### config.mk
export PLATFORM = asap7
export DESIGN_NAME = pp_column_serializer_flat
export DESIGN_NICKNAME = d
export VERILOG_FILES = /design/src/rtl/pp_column_serializer_pkg.sv /design/src/rtl/pp_column_serializer_if.sv /design/src/rtl/pp_column_serializer_mux.sv /design/src/rtl/pp_column_serializer.sv /design/src/flat_wrapper.sv
export SDC_FILE = /design/constraint.sdc
export NUM_CORES = 1
export LEC_CHECK = 0
export ABC_AREA = 1
export BUFFER_PORTS_ARGS = -buffer_cell BUFx4_ASAP7_75t_R
export CAP_MARGIN = 10
export CORE_AREA = 0.5 0.5 12.9 10
export CORNER = WC
export CTS_BUF_LIST = BUFx4_ASAP7_75t_R BUFx8_ASAP7_75t_R BUFx16f_ASAP7_75t_R
export DETAILED_ROUTE_END_ITERATION = 8
export DIE_AREA = 0 0 13.4 10.5
export GPL_ROUTABILITY_DRIVEN = 0
export GPL_TIMING_DRIVEN = 0
export PLACE_DENSITY = 0.91
export SLEW_MARGIN = 5
export SYNTH_ARGS = -nofsm -noshare
export SYNTH_HDL_FRONTEND = slang
export SYNTH_SLANG_ARGS = --single-unit
### constraint.sdc
# times in ps, capacitances in fF
create_clock -name clk -period 890 [get_ports clk]
set_input_delay 178 -clock clk [delete_from_list [all_inputs] [get_ports clk]]
set_output_delay 178 -clock clk [all_outputs]
set_load 10 [all_outputs]
### src/rtl/pp_column_serializer_pkg.sv
// pp_column_serializer_pkg: shared constants, FSM states and column-geometry helpers
package pp_pkg;
  localparam int N_DEFAULT = 13;
  typedef enum logic [1:0] {IDLE, SHIFT, DONE} state_e;
  function automatic int col_height(int i, int n);
    return (i + 1 < 2 * n - 1 - i) ? i + 1 : 2 * n - 1 - i;
  endfunction
  function automatic int col_jmin(int i, int n);
    return (i > n - 1) ? i - (n - 1) : 0;
  endfunction
endpackage

### src/rtl/pp_column_serializer_if.sv
// pp_column_serializer_if: operand handshake plus column-serial output bundle
interface pp_column_serializer_if #(parameter int N = pp_pkg::N_DEFAULT);
  logic              in_valid;
  logic              in_ready;
  logic [N-1:0]      in_a;
  logic [N-1:0]      in_b;
  logic [2*N-2:0]    col_bit;
  logic              busy;
  logic              done;
  modport master (output in_valid, in_a, in_b, input in_ready, col_bit, busy, done);
  modport slave  (input in_valid, in_a, in_b, output in_ready, col_bit, busy, done);
endinterface

### src/rtl/pp_column_serializer_mux.sv
// pp_column_mux: selects element N-1-t of every partial-product column (zero above the column height)
module pp_column_mux
  import pp_pkg::*;
#(
  parameter int N = N_DEFAULT,
  localparam int COLS = 2 * N - 1,
  localparam int TW = N > 1 ? $clog2(N) : 1
) (
  input  logic [N-1:0]    a,
  input  logic [N-1:0]    b,
  input  logic [TW-1:0]   t,
  output logic [COLS-1:0] col
);
  logic [TW-1:0] sel;
  assign sel = TW'(N - 1) - t;
  for (genvar c = 0; c < COLS; c++) begin : g_col
    logic [N-1:0] el;
    for (genvar e = 0; e < N; e++) begin : g_el
      if (e < col_height(c, N)) begin : g_on
        assign el[e] = a[col_jmin(c, N) + e] & b[c - col_jmin(c, N) - e];
      end else begin : g_off
        assign el[e] = 1'b0;
      end
    end
    assign col[c] = el[sel];
  end
endmodule

### src/rtl/pp_column_serializer.sv
// pp_column_serializer: captures A/B and streams one bit per weight column for N cycles; PP_COLUMN_SERIALIZER_B2B_EN allows acceptance in DONE
module pp_column_serializer
  import pp_pkg::*;
#(
  parameter int N = N_DEFAULT
) (
  input logic                    clk,
  input logic                    rst,
  pp_column_serializer_if.slave  bus
);
  localparam int COLS = 2 * N - 1;
  localparam int TW = N > 1 ? $clog2(N) : 1;
  state_e          state_q, state_d;
  logic [TW-1:0]   t_q, t_d;
  logic [N-1:0]    a_q, a_d, b_q, b_d;
  logic [COLS-1:0] col_q, col_d, col_nxt;
  logic            accept;
`ifdef PP_COLUMN_SERIALIZER_B2B_EN
  assign bus.in_ready = state_q != SHIFT;
`else
  assign bus.in_ready = state_q == IDLE;
`endif
  assign accept      = bus.in_valid & bus.in_ready;
  assign bus.busy    = state_q == SHIFT;
  assign bus.done    = state_q == DONE;
  assign bus.col_bit = col_q;
  pp_column_mux #(.N(N)) u_mux (.a(a_d), .b(b_d), .t(t_d), .col(col_nxt));
  // next state, counter and operand capture; col_d is precomputed from next-cycle values so col_bit is registered
  always_comb begin
    state_d = state_q;
    t_d     = t_q;
    a_d     = a_q;
    b_d     = b_q;
    if (accept) begin
      state_d = SHIFT;
      t_d     = '0;
      a_d     = bus.in_a;
      b_d     = bus.in_b;
    end else if (state_q == SHIFT) begin
      state_d = t_q == TW'(N - 1) ? DONE : SHIFT;
      t_d     = t_q == TW'(N - 1) ? '0 : t_q + 1'b1;
    end else if (state_q == DONE) begin
      state_d = IDLE;
    end
    col_d = state_d == SHIFT ? col_nxt : '0;
  end
  // state and datapath registers
  always_ff @(posedge clk) begin
    if (rst) begin
      state_q <= IDLE;
      t_q     <= '0;
      a_q     <= '0;
      b_q     <= '0;
      col_q   <= '0;
    end else begin
      state_q <= state_d;
      t_q     <= t_d;
      a_q     <= a_d;
      b_q     <= b_d;
      col_q   <= col_d;
    end
  end
endmodule

### src/flat_wrapper.sv
// flat-port wrapper written by rule: the top's interface ports become plain ports
module pp_column_serializer_flat import pp_pkg::*;
#(
  parameter int N = N_DEFAULT
)
  (clk, rst, bus_in_valid, bus_in_a, bus_in_b, bus_in_ready, bus_col_bit, bus_busy, bus_done);
  pp_column_serializer_if #(.N(N)) bus_i ();
  input logic clk;
  input logic rst;
  input wire logic [$bits(bus_i.in_valid)-1:0] bus_in_valid;
  input wire logic [$bits(bus_i.in_a)-1:0] bus_in_a;
  input wire logic [$bits(bus_i.in_b)-1:0] bus_in_b;
  output wire logic [$bits(bus_i.in_ready)-1:0] bus_in_ready;
  output wire logic [$bits(bus_i.col_bit)-1:0] bus_col_bit;
  output wire logic [$bits(bus_i.busy)-1:0] bus_busy;
  output wire logic [$bits(bus_i.done)-1:0] bus_done;
  assign bus_i.in_valid = bus_in_valid;
  assign bus_i.in_a = bus_in_a;
  assign bus_i.in_b = bus_in_b;
  assign bus_in_ready = bus_i.in_ready;
  assign bus_col_bit = bus_i.col_bit;
  assign bus_busy = bus_i.busy;
  assign bus_done = bus_i.done;
  pp_column_serializer #(.N(N)) u_core (.clk(clk), .rst(rst), .bus(bus_i));
endmodule
Yosys cells after proc, flatten, opt, wreduce, memory -nomap -nowiden
Cells that the tools add are included.

Bits in read-only memories: 0. Register bits after elaboration: 57. Memories: 0. RAM bits: 0. Output and inout bits: 28. Bits in latches: 0.

Multipliers: 0. Divide/modulo/power cells: 0. Bitwise operators: 171. Shift-type cells: 0. Add/subtract/negate cells: 2. Magnitude comparators: 1. Multiplexer cells: 59. Equal/unequal tests: 4. Reductions and logical operators: 2.

Operator list (number): $and 1x1->1 (170); $bmux 1 s4 (25); $mux 13 (2); $mux 1 (25); $mux 4 (3); $mux 2 (4); $lt 4x5->1 const B (1); $add 4x1->4 const B (1); $eq 2x1->1 const B (2); $eq 4x4->1 const B (1); $sub 4x4->4 const A (1); $eq 2x2->1 const B (1); $logic_not 2->1 (1); $reduce_or 2->1 (1); $not 1->1 (1).

Longest topological paths before layout
Gate-level depths: netlist of the first run.

Depth after elaboration: 7. Gate-level depth with buffers: 14.

Cells and area by module
A second synthesis of the first run with hierarchy kept.

Cells, all modules: 690. Area, all modules: 82.610 um^2.

By module, submodules not included: pp_column_serializer (cells each 263, instances 1, seq. area each 16.621 um^2, area an instance 42.326 um^2); pp_column_mux (cells each 427, instances 1, seq. area each 0.000 um^2, area an instance 40.285 um^2).

Worst setup path before layout of the first run
No wires, ideal clock.

Kind: input to register. From: input port bus_in_valid. To: register u_core.col_q[7], in the netlist u_core.bus.col_bit[7]. Path slack: 276.6 ps. Setup time: 30.0 ps. Required time: 860.0 ps. Data arrival time: 583.4 ps. Buffers on the path: 0. Stages: 10. Path through: INVx1 > NOR2x2 > NOR2x1 > NAND2x2 > NAND2x2 > NAND2x2 > XOR2x2 > NOR2x2 > OAI21x1 > NOR2x1.

Longest elaborated chain between the ends: 5. Elaborated cells between the ends (all ways): 19. Classes of those cells: 1 x add/sub; 1 x eq/ne; 6 x mux; 10 x bitwise; 1 x reduce/logical.

Ends and longest elaborated chain: start: declaration (line flat_wrapper.sv:10) `input wire logic [$bits(bus_i.in_valid)-1:0] bus_in_valid;`; $and 1x1->1 (*) (line pp_column_serializer.sv:23) `assign accept = bus.in_valid & bus.in_ready;`; $mux 4, or another cell as far along (line pp_column_serializer.sv:34) `if (accept) begin`; $sub 4x4->4, or another cell as far along (line pp_column_serializer_mux.sv:15) `assign sel = TW'(N - 1) - t;`; $bmux 1 s4 / $not 1->1 (equally long branches); $mux 1 (not written as such) / $reduce_or 2->1 (equally long branches); end signal: assignment (line pp_column_serializer.sv:60) `col_q <= col_d;`; end: declaration (line pp_column_serializer.sv:16) `logic [COLS-1:0] col_q, col_d, col_nxt;`.

Every way passes the cells marked *; elsewhere a longest branch is shown, timed or not. The select of a mux whose other input is x is not followed. A chain may end at the register's enable or synchronous reset.

Worst setup path after layout of the first run
From: input port bus_in_valid. To: register u_core.col_q[11], in the netlist u_core.bus.col_bit[11].

The elaborated chain is that of the path after synthesis.

==> results of run 1 <==
layer usage:
layer	vias to the layer above	track usage, %	wire length (µm)
M2	3053	35.6	560
M1	2263	-	-
M4	124	8.79	345
M7	-	0	0
M3	641	31.0	835
M5	20	3.71	52
M6	0	0	13
area by class of cell:
type | instances | area (µm²)
Buffer | 25 | 2.14
Clock buffer | 13 | 1.69
Clock inverter | 3 | 0.233
Fill cell | 577 | 33.8
Inverter | 114 | 5.06
Multi-Input combinational cell | 476 | 49.2
Sequential cell | 57 | 16.6
Tap cell | 70 | 2.04
Timing Repair Buffer | 55 | 5.61
cell families after synthesis:
family	count (synthesis)	share of synthesized area, %
xor gates and xnor gates	5	1.10
AOI/OAI and AO/OA	167	27.1
buffers and inverters	139	9.86
and+or+nand+nor	304	39.1
DFF	57	22.8
registers in the layout (all words and copies together) (netlist names):
name / flops
u_core.t_q: 4
u_core.b_q: 13
u_core.bus.col_bit: 25
u_core.state_q: 2
u_core.a_q: 13
layout by cell type, fill, tap and decap left out, drive strengths merged, types with 4 or more instances in the layout:
master	count
AND3	18
AOI21	42
INV	117
OR3	6
AO21	6
NOR2	106
NOR3	14
XOR2	5
AO32	4
AOI22	8
BUF	93
AND4	6
AND2	40
NAND3	4
NAND2	110
OA21	6
OAI21	89
OAI22	8
DFFHQN	57
final timing paths:
path | startpoint | end | slack [ps] | cells after the start
hold reg to reg | u_core.state_q[0] | u_core.state_q[1] | 134 | 3
setup reg to reg | u_core.state_q[1] | u_core.bus.col_bit[11] | 277 | 10
hold / removal | rst | u_core.t_q[2] | 124 | 2
setup / recovery | bus_in_valid | u_core.bus.col_bit[11] | 254 | 10
power groups by stage:
| stage | Combinational (mW) | Sequential [mW] | Clock [mW] |
|---|---|---|---|
| after floorplan | 0.0560 | 0.0652 | 0 |
| after global placement | 0.0679 | 0.0653 | 0 |
| after detailed placement | 0.0686 | 0.0653 | 0 |
| after CTS | 0.0689 | 0.0631 | 0.0519 |
| after global routing | 0.0720 | 0.0631 | 0.0539 |
| final | 0.0707 | 0.0631 | 0.0517 |
through the flow:
step | instances | power [mW]
final | 813 | 0.185
after global routing | 813 | 0.189
after CTS | 813 | 0.184
after detailed placement | 797 | 0.134
after global placement | 797 | 0.133
after floorplan | 672 | 0.121
worst reg2reg max path, delay by kind of cell (launching register included):
kind	cells	stage delay, ps
AOI/OAI and AO/OA	3	124
xor gates and xnor gates	1	72
buffers and inverters	1	40
DFF	1	83
and+or+nand+nor	5	268
==> metrics, run 1 <==
Clock Pin Slew Worst Setup and Hold Paths 31 ps; sum of negative setup slack 0 ps; wire length of the first global-routing pass 2800 µm; die outline area roughly 140 µm²; arrival time at the worst endpoint 700 ps; result of the run complete, no violations; number of failing setup endpoints in the final timing report 0; Max-cap violations 0; Std-Cell Rows 35; post-route minimum period roughly 640 ps; Post-Syn Instances between 600 and 700; total routing usage reported by global routing 16.2%; DRC violations left 0; Netlist cell types 29; detailed-route wire length 1810 µm; worst setup slack after placement about 170 ps; number of setup buffers added after CTS 0; power per cell area roughly 2200 mW/mm²; largest cells by area after synthesis DFFHQNx1_ASAP7_75t_R, OAI21x1_ASAP7_75t_R, NAND2x1_ASAP7_75t_R; latest clock arrival within the worst-skew pair between 90 and 100 ps; top achievable clock speed roughly 1600 MHz; Static Leakage 1020 nW; sequential cell fraction of total power 34.0%; number of buffers and inverters on the critical path 2; Syn Std Cell Area 73.0 µm²; width of the die 13.4 µm; clk sink count 57; post-synth top area cell DFFHQNx1_ASAP7_75t_R; family with the most delay on the worst path simple AND/OR/NAND/NOR gates; via density per instance 7.50; clock network power share 27.9%; violation count after the first detailed-routing iteration between 100 and 150; Worst setup EP type register; Main synth FF type DFFHQNx1_ASAP7_75t_R; I/O pin count 57; share of the synthesized area in the top cell type 22.8%; critical path required time 954 ps; area added between synthesis and finish 13.1%; worst slew slack as a fraction of its limit 32.2%; startpoint class of the critical path input pin; CTS max path bufs 2; share of flip-flops with an asynchronous set or reset 0%; pin count of the biggest net entering global routing 11; cell area after layout 82.6 µm²; total of buffers placed on input and output ports 55; final period utilization 71.5%; sequential element share of the synthesized area 22.8%; H-tree depth 3; Final Hold Vio Count 0; unrepaired setup endpoints after global routing false; kind of path behind the tightest hold check input pin to register; via count 6,101; final design utilization 71.0%; sum of net half-perimeters after detailed placement 1370 µm; antenna diode instance count 0; final-report max-slew violation count 0; grt total ovfl 0; post-DR wirelength/cell 2.22 µm; number of synthesis warnings 1; Root Buffer Master BUFx4_ASAP7_75t_R; count of nets left with antenna violations after detail routing 0; effective utilization at floorplan a little over three fifths; number of clock buffers inserted by TritonCTS 9; number of nets in the layout 767; # resized after CTS 0; combinational share of power between 30% and 40%; final worst-path setup slack around 250 ps; switching share of total power 40.0%; syn avg cell area 0.109 µm²; placeable core area approximately 120 µm²; number of global-route vias before repair about 5,600; clock tree from TritonCTS built; most used standard cells in the synthesized netlist INVx1_ASAP7_75t_R, NAND2x1_ASAP7_75t_R, NOR2x1_ASAP7_75t_R; most used standard cell by instance count after synthesis INVx1_ASAP7_75t_R; largest clock skew in the final design 5.76 ps; nets in the synthesized netlist 701; worst path cell trace BUFx4, INVx1, NOR2x2, NOR2x1, OAI21x1, NAND2x2, XOR2x2, NOR2x1, OAI21x1, AOI21x1; flop and latch count out of synthesis 57; net switching power 0.0741 mW; number of iterations in the first detailed-routing pass 4; CP max FO 10; hold_buf cts 0; longest individual stage delay on the worst path roughly 72 ps; worst vdd ir 0.721 mV; placed cell areas 80.7 µm²; P_int approximately 0.11 mW; share of post-route cells with drive strength above 1 21.7%; Die Y 10.5 µm; Worst Tran Pin Value 217 ps; Final Hold Slack 124 ps; class of the most critical setup path input pin to register; slowest stage cell on the critical path NOR2x1_ASAP7_75t_R
Note: power is estimated with default switching activity, not from simulation.
==> inputs of run 2 (changes only) <==
Settings changed: CORE_AREA 0.5 0.5 12.9 10 to 0.5 0.5 13.4 10.4, DIE_AREA 0 0 13.4 10.5 to 0 0 13.9 10.9, PLACE_DENSITY 0.91 to 0.85.
Clock period 890 ps to 660 ps, I/O delays scaled along.
==> metrics, run 2 (synthesis results as in run 1) <==
kind of path behind the tightest hold check input pin to register; Clock Pin Slew Worst Setup and Hold Paths 30 ps; Max-cap violations 0; switching share of total power ~41%; # resized after CTS 0; fillcell total 698; global-route M4 utilization 7.51%; share of post-route cells with drive strength above 1 21.7%; width of the die between 10 and 15 µm; net switching power 0.0993 mW; result of the run complete, no violations; clock tree from TritonCTS built; worst vdd ir 1.10 mV; startpoint class of the critical path register; sequential cell fraction of total power between 30% and 40%; flip-flop count of the largest register, all copies and words added 25; crit path from u_core.state_q[1]; Die Y 10.9 µm; number of iterations in the first detailed-routing pass 4; top achievable clock speed 1630 MHz; routed wire length on M3 836 µm; pin count of the biggest net entering global routing 11; leading cell type in the layout, fill and taps excluded INVx1_ASAP7_75t_R; hold_buf cts 0; M2 capacity usage during global routing 33.8%; final design utilization 66.0%; effective utilization at floorplan 58.5%; Static Leakage 1020 nW; largest clock skew in the final design about 6.3 ps; arrival time at the worst endpoint 684 ps; final-report max-slew violation count 0; antenna diode instance count 0; top library cells by usage in the layout, fill and taps aside INVx1_ASAP7_75t_R, NAND2x1_ASAP7_75t_R, NOR2x1_ASAP7_75t_R; worst slew slack as a fraction of its limit 32.8%; critical path required time 729 ps; sum of net half-perimeters after detailed placement between 1000 and 1500 µm; clock network power share approximately a quarter; H-tree depth 3; wire length of the first global-routing pass 2820 µm; length of routed wiring on M2 roughly 600 µm; final period utilization roughly 93%; P_int 0.141 mW; Worst setup EP type register; count of nets left with antenna violations after detail routing 0; CTS max path bufs 2; Reg2Reg Setup Slack 45 ps; area added between synthesis and finish 12.9%; slowest stage cell on the critical path DFFHQNx1_ASAP7_75t_R; number of failing setup endpoints in the final timing report 0; worst reg2reg path endpoint u_core.bus.col_bit[17]; number of global-route vias before repair around 5,600; global route hottest layer M2; Final Hold Vio Count 0; worst reg2reg path depth 11; M4 routed wirelength 320 µm; post-route minimum period 615 ps; latest clock arrival within the worst-skew pair slightly above 90 ps; via count 6,095; unrepaired setup endpoints after global routing false; Worst Tran Pin Value 215 ps; Std-Cell Rows 36; number of clock buffers inserted by TritonCTS 9; violation count after the first detailed-routing iteration 111; capturing instance or port of the critical path u_core.bus.col_bit[17]; M3 Resource Use GR 28.6%; class of the most critical setup path register to register; placed cell areas about 81 µm²; I/O pin count 57; number of setup buffers added after CTS 0; DRC violations left 0; power per cell area between 2000 and 3000 mW/mm²; detailed-route wire length roughly 1800 µm; post-DR wirelength/cell between 2 and 2.5 µm; crit-path most repeated cell NAND2x2_ASAP7_75t_R; sum of negative setup slack 0 ps; longest individual stage delay on the worst path 86 ps; total routing usage reported by global routing 15.0%; die outline area ~150 µm²; Sequential Area 16.6 µm²; CP max FO 10; number of nets in the layout 767; combinational share of power 39.2%; Multi-input gate area about 49 µm²; worst path cell trace BUFx6f, NAND2x2, NOR2x2, NOR2x1, NAND2x2, NAND2x2, NAND2x2, XOR2x2, NOR2x2, OAI21x1, NOR2x1; total of buffers placed on input and output ports 55; via density per instance 7.48; clk sink count 57; grt total ovfl 0; cell area after layout 82.4 µm²; placeable core area around 120 µm²; Root Buffer Master BUFx4_ASAP7_75t_R; r2r startpoint u_core.state_q[1]
[run 2: changes by cell type in the layout (fill, tap and decap cells not counted), sizes merged]
cell	previous run	this run
INV	117	118
BUF	93	92
[run 2: worst max-delay path: cells and delay by family, from the launching register on]
kind | cells | cell delay [ps]
AOI/OAI and AO/OA | 1 | 36
and+or+nand+nor | 8 | 354
xor gates and xnor gates | 1 | 67
DFF | 1 | 86
buffers and inverters | 1 | 41
[run 2: per-layer routing]
layer	share of wire [%]	vias to the layer above
M3	46	595
M7	0	-
M6	0.50	0
M4	18	100
M2	33	3120
M1	-	2263
M5	2.5	17
[run 2: cell type report]
cell class	instances	area share, %
Tap cell	72	2.55
Sequential cell	57	20.2
Timing Repair Buffer	55	6.81
Multi-Input combinational cell	476	59.7
Inverter	114	6.14
Clock buffer	12	1.66
Buffer	25	2.60
Clock inverter	4	0.389
[run 2: worst min path at each step]
stage,cells after the start,to,from
after detailed placement,3,u_core.state_q[1],u_core.state_q[0]
after floorplan,3,u_core.a_q[1],u_core.a_q[1]
after global placement,3,u_core.a_q[1],u_core.a_q[1]
after CTS,2,u_core.state_q[1],rst
after global routing,2,u_core.state_q[0],rst
final,2,u_core.state_q[1],rst
[run 2: power groups by stage]
stage / registers [mW] / logic (mW) / clock network (mW)
after floorplan: 0.0879 / 0.0753 / 0
after global routing: 0.0851 / 0.0968 / 0.0655
after detailed placement: 0.0880 / 0.0925 / 0
final: 0.0850 / 0.0947 / 0.0621
after global placement: 0.0880 / 0.0914 / 0
after CTS: 0.0850 / 0.0927 / 0.0627
[run 2: per-stage QoR]
stage | std cells | hold slack (ps) | power (mW) | setup WS, ps
final | 815 | 77.7 | 0.242 | 45.0
after global routing | 815 | 74.6 | 0.247 | 29.6
after CTS | 815 | 75.8 | 0.240 | 50.5
after detailed placement | 799 | 131 | 0.180 | -9.42
after global placement | 799 | 129 | 0.179 | -5.76
after floorplan | 672 | 120 | 0.163 | 92.6
==> inputs of run 3 (changes only) <==
Settings changed: ABC_AREA 1 to unset, CORE_AREA 0.5 0.5 13.4 10.4 to 0.5 0.5 12.3 9.6, DIE_AREA 0 0 13.9 10.9 to 0 0 12.8 10.1, GPL_TIMING_DRIVEN 0 to unset, RECOVER_POWER set to 25.
==> metrics, run 3 <==
placeable core area 104 µm²; grt total ovfl 0; global route hottest layer M2; syn avg cell area about 0.12 µm²; die outline area 129 µm²; latest clock arrival within the worst-skew pair 92 ps; Netlist cell types 43; antenna diode instance count 0; worst reg2reg path depth 9; sum of net half-perimeters after detailed placement about 1000 µm; M2 capacity usage during global routing 32.1%; Worst Tran Pin Value ~290 ps; hold_buf cts 0; Final Hold Vio Count 0; critical path required time between 700 and 800 ps; Max-cap violations 0; placed cell areas approximately 63 µm²; Root Buffer Master BUFx4_ASAP7_75t_R; sequential element share of the synthesized area 27.5%; arrival time at the worst endpoint 704 ps; # resized after CTS 0; flop and latch count out of synthesis 57; flip-flop count of the largest register, all copies and words added 25; CP max FO 14; nets in the synthesized netlist approximately 520; final-report max-slew violation count 0; share of post-route cells with drive strength above 1 42.6%; top achievable clock speed 1580 MHz; post-DR wirelength/cell 2.53 µm; class of the most critical setup path register to register; Post-Syn Instances 494; share of flip-flops with an asynchronous set or reset 0%; number of clock buffers inserted by TritonCTS 9; routed wire length on M3 646 µm; largest cells by area after synthesis DFFHQNx1_ASAP7_75t_R, AO32x1_ASAP7_75t_R, AND2x2_ASAP7_75t_R; clk sink count 57; H-tree depth 3; area added between synthesis and finish 7.63%; startpoint class of the critical path register; post-route minimum period between 600 and 700 ps; CTS max path bufs 2; via count around 5,400; I/O pin count 57; count of nets left with antenna violations after detail routing 0; largest clock skew in the final design around 6.7 ps; capture endpoint of the worst hold path u_core.state_q[0]; M4 routed wirelength 346 µm; Worst setup EP type register; number of failing setup endpoints in the final timing report 0; power per cell area 3500 mW/mm²; fillcell total around 560; total routing usage reported by global routing 14.1%; final design utilization between 60% and 70%; Die Y 10.1 µm; number of iterations in the first detailed-routing pass 4; Reg2Reg Setup Slack ~28 ps; number of setup buffers added after CTS 0; wire length of the first global-routing pass 2300 µm; unrepaired setup endpoints after global routing false; width of the die 12.8 µm; most used standard cell by instance count after synthesis AND2x2_ASAP7_75t_R; clock tree from TritonCTS built; total of buffers placed on input and output ports 56; leading cell type in the layout, fill and taps excluded AND2x2_ASAP7_75t_R; worst vdd ir 0.937 mV; result of the run complete, no violations; Std-Cell Rows 33; detailed-route wire length 1490 µm; Hold Startpoint rst; cell area after layout 65.0 µm²; r2r startpoint u_core.state_q[0]; pin count of the biggest net entering global routing 45; via density per instance about 9.1; kind of path behind the tightest hold check input pin to register; M3 Resource Use GR 27.3%; number of synthesis warnings 1; final period utilization between 90 and 100%; global-route M4 utilization under 10%; Syn Std Cell Area 60.4 µm²; number of nets in the layout 547; share of the synthesized area in the top cell type 27.5%; length of routed wiring on M2 406 µm; top library cells by usage in the layout, fill and taps aside AND2x2_ASAP7_75t_R, AO32x1_ASAP7_75t_R, DFFHQNx1_ASAP7_75t_R; violation count after the first detailed-routing iteration 206; Clock Pin Slew Worst Setup and Hold Paths between 30 and 40 ps; effective utilization at floorplan 57.8%; post-synth top area cell DFFHQNx1_ASAP7_75t_R; Main synth FF type DFFHQNx1_ASAP7_75t_R; sum of negative setup slack 0 ps; DRC violations left 0; most used standard cells in the synthesized netlist AND2x2_ASAP7_75t_R, AO32x1_ASAP7_75t_R, DFFHQNx1_ASAP7_75t_R; worst slew slack as a fraction of its limit 10.9%; worst reg2reg path endpoint u_core.bus.col_bit[14]; number of global-route vias before repair 4,647; Static Leakage 884 nW; worst hold path depth 2
==> run 3: worst max-delay path by stage <==
stage / from / to / slack [ps]
after floorplan: bus_in_valid / u_core.bus.col_bit[6] / 90
after global placement: u_core.state_q[0] / u_core.bus.col_bit[14] / 48
after detailed placement: bus_in_valid / u_core.bus.col_bit[14] / 41
after CTS: u_core.state_q[0] / u_core.bus.col_bit[14] / 41
after global routing: u_core.state_q[0] / u_core.bus.col_bit[14] / 20
final: u_core.state_q[0] / u_core.bus.col_bit[14] / 28
==> run 3: critical path, cell delays in order (launching register included) <==
cell	delay [ps]
DFFHQNx1_ASAP7_75t_R	120
BUFx2_ASAP7_75t_R	76
OR4x1_ASAP7_75t_R	65
AOI21x1_ASAP7_75t_R	30
AO211x2_ASAP7_75t_R	66
AO21x2_ASAP7_75t_R	58
AND2x4_ASAP7_75t_R	47
BUFx2_ASAP7_75t_R	53
AND4x1_ASAP7_75t_R	55
AO31x2_ASAP7_75t_R	37
==> run 3: power by group <==
part	switching, mW	internal, mW	total (mW)
Clock	0.0334	0.0414	0.0749
Combinational	0.0383	0.0279	0.0669
Sequential	0.00170	0.0837	0.0856
==> run 3: cell type report <==
cell class,instances,area (µm²),area share (%)
Clock buffer,12,1.74,2.67
Clock inverter,4,0.335,0.516
Inverter,38,1.75,2.69
Multi-Input combinational cell,333,35.6,54.7
Sequential cell,57,16.6,25.6
Tap cell,66,1.92,2.96
Timing Repair Buffer,79,7.06,10.9
==> run 3: per-layer routing <==
| metal | share of wire [%] | vias up |
|---|---|---|
| M1 | - | 1894 |
| M2 | 27 | 2519 |
| M3 | 43 | 798 |
| M4 | 23 | 158 |
| M5 | 5.8 | 5 |
| M6 | 0.20 | 0 |
| M7 | 0 | - |
==> run 3: kinds of logic after synthesis <==
group	synth area share, %
buffers and inverters	13.6
xor gates and xnor gates	0.821
AOI/OAI and AO/OA	32.5
and+or+nand+nor	25.6
DFF	27.5
==> run 3: per-stage QoR <==
step,instances,power [mW],worst slack [ps],hold slack (ps)
4_1_cts,589,0.226,41.0,57.7
2_1_floorplan,494,0.148,90.4,123
6_report,589,0.227,27.6,59.2
5_1_grt,589,0.232,20.1,54.4
3_3_place_gp,573,0.153,48.4,130
3_5_place_dp,573,0.153,41.1,129
